==> src/rtl/boot_pkg.sv <==
// Shared boot state encoding and default parameters.
// The UART controller and the debug LEDs import this package as well.
package boot_pkg;

    typedef enum logic [2:0] {
        StFlush  = 3'd0,
        StIdle   = 3'd1,
        StTx99   = 3'd2,
        StRxSize = 3'd3,
        StRxProg = 3'd4,
        StTxAa   = 3'd5,
        StRun    = 3'd6,
        StError  = 3'd7
    } boot_state_t;

    localparam int unsigned DefaultResetHoldCycles = 4;
    localparam int unsigned DefaultRxTimeoutCycles = 100_000_000;
    localparam bit          DefaultAutoStart       = 1'b1;

endpackage

==> src/rtl/boot_watchdog.sv <==
// Receive-inactivity watchdog: counts idle cycles while enabled and flags expiry.
// A zero timeout removes the expiry path entirely.
module boot_watchdog
    import boot_pkg::*;
#(
    parameter int unsigned RX_TIMEOUT_CYCLES = DefaultRxTimeoutCycles
) (
    input  logic clk,
    input  logic reset_n,
    input  logic enable,
    input  logic clear,
    output logic expire
);

    logic [31:0] count_q, count_d;

    always_comb begin
        count_d = count_q;
        if (!enable || clear) begin
            count_d = '0;
        end else begin
            count_d = count_q + 32'd1;
        end
    end

    always_ff @(posedge clk or negedge reset_n) begin
        if (!reset_n) begin
            count_q <= '0;
        end else begin
            count_q <= count_d;
        end
    end

    generate
        if (RX_TIMEOUT_CYCLES == 0) begin : g_disabled
            assign expire = 1'b0;
        end else begin : g_enabled
            localparam logic [31:0] Limit = 32'(RX_TIMEOUT_CYCLES - 1);
            // A kick or phase completion in the last cycle pre-empts expiry.
            assign expire = enable && !clear && (count_q == Limit);
        end
    endgenerate

endmodule

==> src/rtl/boot_sequencer.sv <==
// Boot controller: sequences the UART program-load handshake, then hands the link
// to the running CPU. Owns the UART reset, CPU run enable, watchdog and reboot.
module boot_sequencer
    import boot_pkg::*;
#(
    parameter int unsigned RESET_HOLD_CYCLES = DefaultResetHoldCycles,
    parameter int unsigned RX_TIMEOUT_CYCLES = DefaultRxTimeoutCycles,
    parameter bit          AUTO_START        = DefaultAutoStart
) (
    input  logic       clk,
    input  logic       reset_n,
    input  logic       boot_start,
    input  logic       rx_byte_strobe,
    input  logic       transmit_0x99_finished,
    input  logic       receive_program_data_size_finished,
    input  logic       receive_program_data_finished,
    input  logic       transmit_0xAA_finished,
    output logic       uart_reset_n,
    output logic       transmit_0x99,
    output logic       receive_program_data_size,
    output logic       receive_program_data,
    output logic       transmit_0xAA,
    output logic       receive_stdin_data,
    output logic       transmit_stdout_data,
    output logic       cpu_run,
    output logic       boot_error,
    output logic [2:0] boot_state
);

    localparam logic [2:0] S_FLUSH   = StFlush;
    localparam logic [2:0] S_IDLE    = StIdle;
    localparam logic [2:0] S_TX_99   = StTx99;
    localparam logic [2:0] S_RX_SIZE = StRxSize;
    localparam logic [2:0] S_RX_PROG = StRxProg;
    localparam logic [2:0] S_TX_AA   = StTxAa;
    localparam logic [2:0] S_RUN     = StRun;
    localparam logic [2:0] S_ERROR   = StError;

    localparam int unsigned      HoldW    = $clog2(RESET_HOLD_CYCLES + 1);
    localparam logic [HoldW-1:0] HoldLast = HoldW'(RESET_HOLD_CYCLES - 1);

    logic [2:0]       state_q, state_d;
    logic [HoldW-1:0] hold_q, hold_d;
    logic             run_q, run_d;
    logic             error_q, error_d;
    logic             wd_enable, wd_clear, wd_expire, phase_done;

    // Completion of the current receive phase also restarts the watchdog for the next one.
    assign wd_enable  = (state_q == S_RX_SIZE) || (state_q == S_RX_PROG);
    assign phase_done = ((state_q == S_RX_SIZE) && receive_program_data_size_finished) ||
                        ((state_q == S_RX_PROG) && receive_program_data_finished);
    assign wd_clear   = rx_byte_strobe || phase_done;

    boot_watchdog #(
        .RX_TIMEOUT_CYCLES(RX_TIMEOUT_CYCLES)
    ) u_watchdog (
        .clk    (clk),
        .reset_n(reset_n),
        .enable (wd_enable),
        .clear  (wd_clear),
        .expire (wd_expire)
    );

    always_comb begin
        state_d = state_q;
        case (state_q)
            S_FLUSH: begin
                if (hold_q == HoldLast) state_d = S_IDLE;
            end
            S_IDLE: begin
                if (AUTO_START || boot_start) state_d = S_TX_99;
            end
            S_TX_99: begin
                if (transmit_0x99_finished) state_d = S_RX_SIZE;
            end
            S_RX_SIZE: begin
                if (receive_program_data_size_finished) state_d = S_RX_PROG;
                else if (wd_expire) state_d = S_ERROR;
            end
            S_RX_PROG: begin
                if (receive_program_data_finished) state_d = S_TX_AA;
                else if (wd_expire) state_d = S_ERROR;
            end
            S_TX_AA: begin
                if (transmit_0xAA_finished) state_d = S_RUN;
            end
            S_RUN, S_ERROR: begin
                if (boot_start) state_d = S_FLUSH;
            end
            default: state_d = S_FLUSH;
        endcase
    end

    // Hold counter idles at zero so every FLUSH entry starts a fresh hold window.
    always_comb begin
        hold_d = '0;
        if ((state_q == S_FLUSH) && (hold_q != HoldLast)) begin
            hold_d = hold_q + 1'b1;
        end
    end

    assign run_d   = (state_d == S_RUN);
    assign error_d = (state_d == S_ERROR);

    always_ff @(posedge clk or negedge reset_n) begin
        if (!reset_n) begin
            state_q <= S_FLUSH;
            hold_q  <= '0;
            run_q   <= 1'b0;
            error_q <= 1'b0;
        end else begin
            state_q <= state_d;
            hold_q  <= hold_d;
            run_q   <= run_d;
            error_q <= error_d;
        end
    end

    // Requests drop combinationally with their flag so a phase is never re-issued.
    assign uart_reset_n              = (state_q != S_FLUSH);
    assign transmit_0x99             = (state_q == S_TX_99) && !transmit_0x99_finished;
    assign receive_program_data_size = (state_q == S_RX_SIZE) &&
                                       !receive_program_data_size_finished;
    assign receive_program_data      = (state_q == S_RX_PROG) && !receive_program_data_finished;
    assign transmit_0xAA             = (state_q == S_TX_AA) && !transmit_0xAA_finished;

    assign receive_stdin_data   = run_q;
    assign transmit_stdout_data = run_q;
    assign cpu_run              = run_q;
    assign boot_error           = error_q;
    assign boot_state           = state_q;

endmodule
==> config.mk <==
export PLATFORM = asap7
export DESIGN_NAME = boot_sequencer
export DESIGN_NICKNAME = d
export VERILOG_FILES = /design/src/rtl/boot_pkg.sv /design/src/rtl/boot_watchdog.sv /design/src/rtl/boot_sequencer.sv
export SDC_FILE = /design/constraint.sdc
export NUM_CORES = 1
export LEC_CHECK = 0
export ABC_AREA = 1
export ABC_CLOCK_PERIOD_IN_PS = 560
export BUFFER_PORTS_ARGS = -buffer_cell BUFx2_ASAP7_75t_R
export CORE_MARGIN = 2.5
export CORE_UTILIZATION = 52
export CORNER = BC
export CTS_CLUSTER_DIAMETER = 5
export DETAILED_ROUTE_END_ITERATION = 6
export GPL_TIMING_DRIVEN = 0
export PLACE_DENSITY_LB_ADDON = 0.2
export SYNTH_ARGS = -nofsm -noshare
export SYNTH_HDL_FRONTEND = slang
export SYNTH_HIERARCHICAL = 1
export SYNTH_MINIMUM_KEEP_SIZE = 0
export SYNTH_SLANG_ARGS = --single-unit
==> constraint.sdc <==
# times in ps, capacitances in fF
create_clock -name clk -period 560 [get_ports clk]
set_input_delay 140 -clock clk [delete_from_list [all_inputs] [get_ports clk]]
set_output_delay 140 -clock clk [all_outputs]
set_load 1 [all_outputs]
Word-level counts from Yosys, hierarchy flattened
Index checks and enable logic that the tools add are counted.

Add/sub/neg operators: 2. Reductions and logical operators: 22. Muxes and demuxes: 10. Eq/ne operators: 12.

Operators by type and width (number): 32-bit by 1-bit adder with 32-bit output, second input constant (1); 32-bit by 27-bit equality test with 1-bit output, second input constant (1); 32-bit 2-to-1 mux (1); 3-bit 2-to-1 mux (8); 3-bit case mux with 7 select lines (1); 3-bit equality test, second input constant (6); 3-bit by 2-bit equality test with 1-bit output, second input constant (3); 1-bit logical AND (9); 1-bit zero test (6); 1-bit logical OR (4); 3-bit by 1-bit adder with 3-bit output, second input constant (1); 3-bit by 1-bit equality test with 1-bit output, second input constant (1); 3-bit zero test (1); 3-bit by 2-bit inequality test with 1-bit output, second input constant (1); 3-bit nonzero test (1); 2-bit OR reduction (1).

Word-level logic and storage cells: 51. Bits of input ports: 8. Bits in registers: 40. Output and inout bits: 12.

Logic depth before layout (Yosys ltp)
Depth in word-level cells: 11. Gate-level depth with buffers: 16. Depth with buffers taken out: 15.

Cells and area by module
Netlist, hierarchy kept.

By module, submodules not included: boot_watchdog (instances 1, area an instance 31.303 sq um, seq. area each 12.131 sq um, cells each 237); boot_sequencer (instances 1, area an instance 9.769 sq um, seq. area each 3.033 sq um, cells each 76).

Worst setup path before layout
Ideal clock, no wire load.

Kind: input-to-output. Start point: in receive_program_data_size_finished. End point: out receive_program_data_size. Arrival time: 172.0 ps. Buffers on the path: 0. Slack: 248.0 ps. Stages: 3. Required time: 420.0 ps. Path through: INVx1 -> NAND3x2 -> INVx1.

Cells in the longest elaborated chain, start to end: 2.

RTL lines: start, declared (line boot_sequencer.sv:15) `input logic receive_program_data_size_finished,`; 1-bit zero test (line boot_sequencer.sv:123) `!receive_program_data_size_finished;`; 1-bit logical AND (line boot_sequencer.sv:122) `assign receive_program_data_size = (state_q == S_RX_SIZE) &&`; end, declared (line boot_sequencer.sv:20) `output logic receive_program_data_size,`.

Every way passes these cells.

Worst setup path in the final report
Same ends and word-level chain as after synthesis.

==> impl_metrics.csv <==
group,metric,value,unit
timing,post-route-min-period,344,ps
setup_path,setup.reg_to_reg.worst_slack,275,ps
timing,worst-slew-pin-transition,139,ps
yosys,postSynthAreaPerCell,0.131,um^2
die,die_height,13.9,um
final_layout,drive_gt1_share,24.7,%
timing,final_max_slew_viol_count,0,
yosys,portion_of_the_post_synthesis_area_used_by_sequential_elements,36.9,%
setup_path,cp_cell_sequence,"BUFx2 > INVx1 > NAND3x2 > INVx1 > BUFx2",
setup_path,worst_ep_required_time,420,ps
final_layout,num-nets-final,385,
clock_tree,cts.htree.levels,2,
drt,iter_0_drt_violations,29,
drt,drtPass1Iterations,3,
drt,drtAntennaViolNets,0,
pwr,leakage,0.0211,uW
timing,fin_skew,4.11,ps
timing,timing.fmax,2910,MHz
clock_tree,clkLatencyLatePin,39,ps
flow_run,count_of_maximum_capacitance_violations,0,
clock_tree,ctsRootBufferMaster,"BUFx2_ASAP7_75t_R",
die,ios,20,
timing,final_hold_vio_count,0,
drt,routed_wl,684,um
clock_tree,cts_buffer_depth,2,
clock_tree,cts_tree,"built",
yosys,syn-instance-count,313,
clock_tree,clk_pin_slew,25,ps
hold_path,hold-path-endpoint,"hold_q[2]",
final_layout,final_area,46.7,um^2
setup_path,regToRegStartpoint,"boot_state[0]",
clock_tree,cts_sinks,40,
status,result_of_the_run,"finished, final reports clean",
setup_path,timing.critical_path.slowest_stage_cell,"NAND3x2_ASAP7_75t_R",
place,pre_cts_ws,215,ps
clock_tree,cts_made_buffers,5,
pwr,ir_drop,0.00205,V
yosys,synth.ff_latch_count,40,
setup_path,rr_endpoint,"boot_error",
clock_tree,post_cts_hold_buffer_count,0,
clock_tree,cts.repair_timing.setup_buffer_count,0,
timing,timing.setup.tns,0,ps
final_layout,synthToLayoutAreaGrowth,13.6,%
yosys,synth_cell_type_count,25,
drt,vias,2640,
place,gp_congestion,0.547,
setup_path,worstSetupStartpointType,"input pin",
timing,layout_setup_ws,216,ps
timing,worst_slew_margin_rel,56.5,%
final_layout,antenna_cells_inserted,0,
place,dpl_cell_area,46.0,um^2
die,fp-row-count,32,
global_routing,largest_net_degree_at_the_start_of_global_routing,41,
die,core,76.0,um^2
pwr,cellPowerDensity,6210,mW/mm^2
yosys,post_synth_instance_area,41.1,um^2
clock_tree,cts.repair.resized,0,
final_layout,post-route-util,61.3,%
drt,wire_per_inst,1.55,um
global_routing,grt_pass1_vias,2500,
setup_path,worstPathBufferInverterCount,4,
timing,layout_worst_path_cycle_share,61.4,%
setup_path,crit_path_end_kind,"output pin",
timing,setup_repair_after_global_routing_missed_its_margin,"false",
hold_path,hold_path_startpoint,"hold_q[2]",
die,floorplan.die.width,13.9,um
timing,timing.final.setup_violations,0,
setup_path,r2r_cell_count,14,
global_routing,global_route_wire_length_before_repair,1.15,mm
setup_path,critical-path-top-delay-family,"buffers and inverters",
die,initial_core_util,54.0,%
place,placed_cells,434,
hold_path,worstHoldPathCells,2,
drt,route.detailed.drc,0,
setup_path,path_max_fanout,3,
setup_path,setup.worst_path.class,"in2out",
hold_path,hold_crit_class,"reg2reg",
global_routing,grt_use_total,4.44,%
setup_path,arrival,204,ps
drt,detail_route.vias_per_cell,5.99,
place,port_buffers,19,
place,dp_hpwl,567,um
die,design.die.area,193,um^2
global_routing,overflow,0,
final_layout,count_of_non_filler_cells_in_the_finished_layout,441,
yosys,ys.warnings.count,33,
setup_path,worst_path_largest_cell_delay,17,ps
-- state kept, by name (all words and copies together), names as in the netlist --
register	flops
u_watchdog/count_q	32
boot_state	3
hold_q	3
boot_error	1
cpu_run	1
-- layer usage --
metal / vias up / GRT usage, % / wire length (um)
M1: 1052 / - / -
M2: 1483 / 9.79 / 276
M3: 85 / 9.38 / 353
M4: 20 / 1.14 / 33
M5: 0 / 1.10 / 20
M6: 0 / 0 / 0
M7: - / 0 / 0
-- worst min-delay path, stage by stage (launching register included) --
cell and delay [ps]:
DFFASRHQNx1_ASAP7_75t_R 41, INVx1_ASAP7_75t_R 8, AND3x1_ASAP7_75t_R 12
-- worst max-delay path by stage --
stage,from,end,cells past startpoint
3_5_place_dp,receive_program_data_size_finished,receive_program_data_size,5
2_1_floorplan,receive_program_data_size_finished,receive_program_data_size,3
6_report,receive_program_data_size_finished,receive_program_data_size,5
5_1_grt,receive_program_data_size_finished,receive_program_data_size,5
3_3_place_gp,receive_program_data_size_finished,receive_program_data_size,5
4_1_cts,receive_program_data_size_finished,receive_program_data_size,5
-- final cells by class --
class	count	area, um^2
Inverter	38	1.72
Clock buffer	7	0.671
Timing Repair Buffer	19	1.39
Multi-Input combinational cell	225	23.2
Fill cell	456	29.4
Tap cell	64	1.87
Buffer	8	0.933
Sequential cell	40	15.2
Tie cell	40	1.75
-- cell usage in the layout, fill, tap and decap left out, drive strengths merged, types with 2 or more instances in the layout --
| cell type | n |
|---|---|
| BUF | 34 |
| TIEHI | 40 |
| AO21 | 4 |
| AND2 | 6 |
| DFFASRHQN | 40 |
| NOR2 | 80 |
| AND3 | 17 |
| AOI21 | 3 |
| OA21 | 14 |
| NAND3 | 4 |
| OAI21 | 20 |
| NAND2 | 68 |
| INV | 38 |
| AND4 | 4 |
| NOR3 | 2 |
-- where the power goes --
| part | internal [uW] | switching, uW |
|---|---|---|
| Combinational | 56.3 | 86.2 |
| Clock | 26.4 | 33.1 |
| Sequential | 76.7 | 11.0 |
-- synthesized netlist by cell type (all sizes together) --
master     number  share of area (%)
TIEHI           2               0.21
DFFASRHQN      40                 37
AO21            4               0.85
OR3             1               0.21
OR2             1               0.21
AOI21           3               0.85
AND3           17                3.6
OA21           14                3.5
BUF             8                2.3
AND4            4               0.99
NOR2           80                 20
OAI21          20                5.7
AND2            6                1.3
AO221           1               0.35
INV            38                4.2
NAND3           4                1.9
NOR3            2               0.78
NAND2          68                 16
-- cells by family after synthesis --
family / count (synthesis) / share of synthesized area, %
compound gates: 42 / 11.2
buf+inv: 46 / 6.46
flops: 40 / 36.9
other cells: 2 / 0.213
simple gates: 183 / 45.2
-- through the flow --
stage	power, uW	hold WS [ps]
6_report	290	46.7
5_1_grt	303	49.3
4_1_cts	294	47.2
3_5_place_dp	235	46.8
3_3_place_gp	233	46.0
2_1_floorplan	208	44.3
Note: power is estimated with default switching activity, not from simulation.
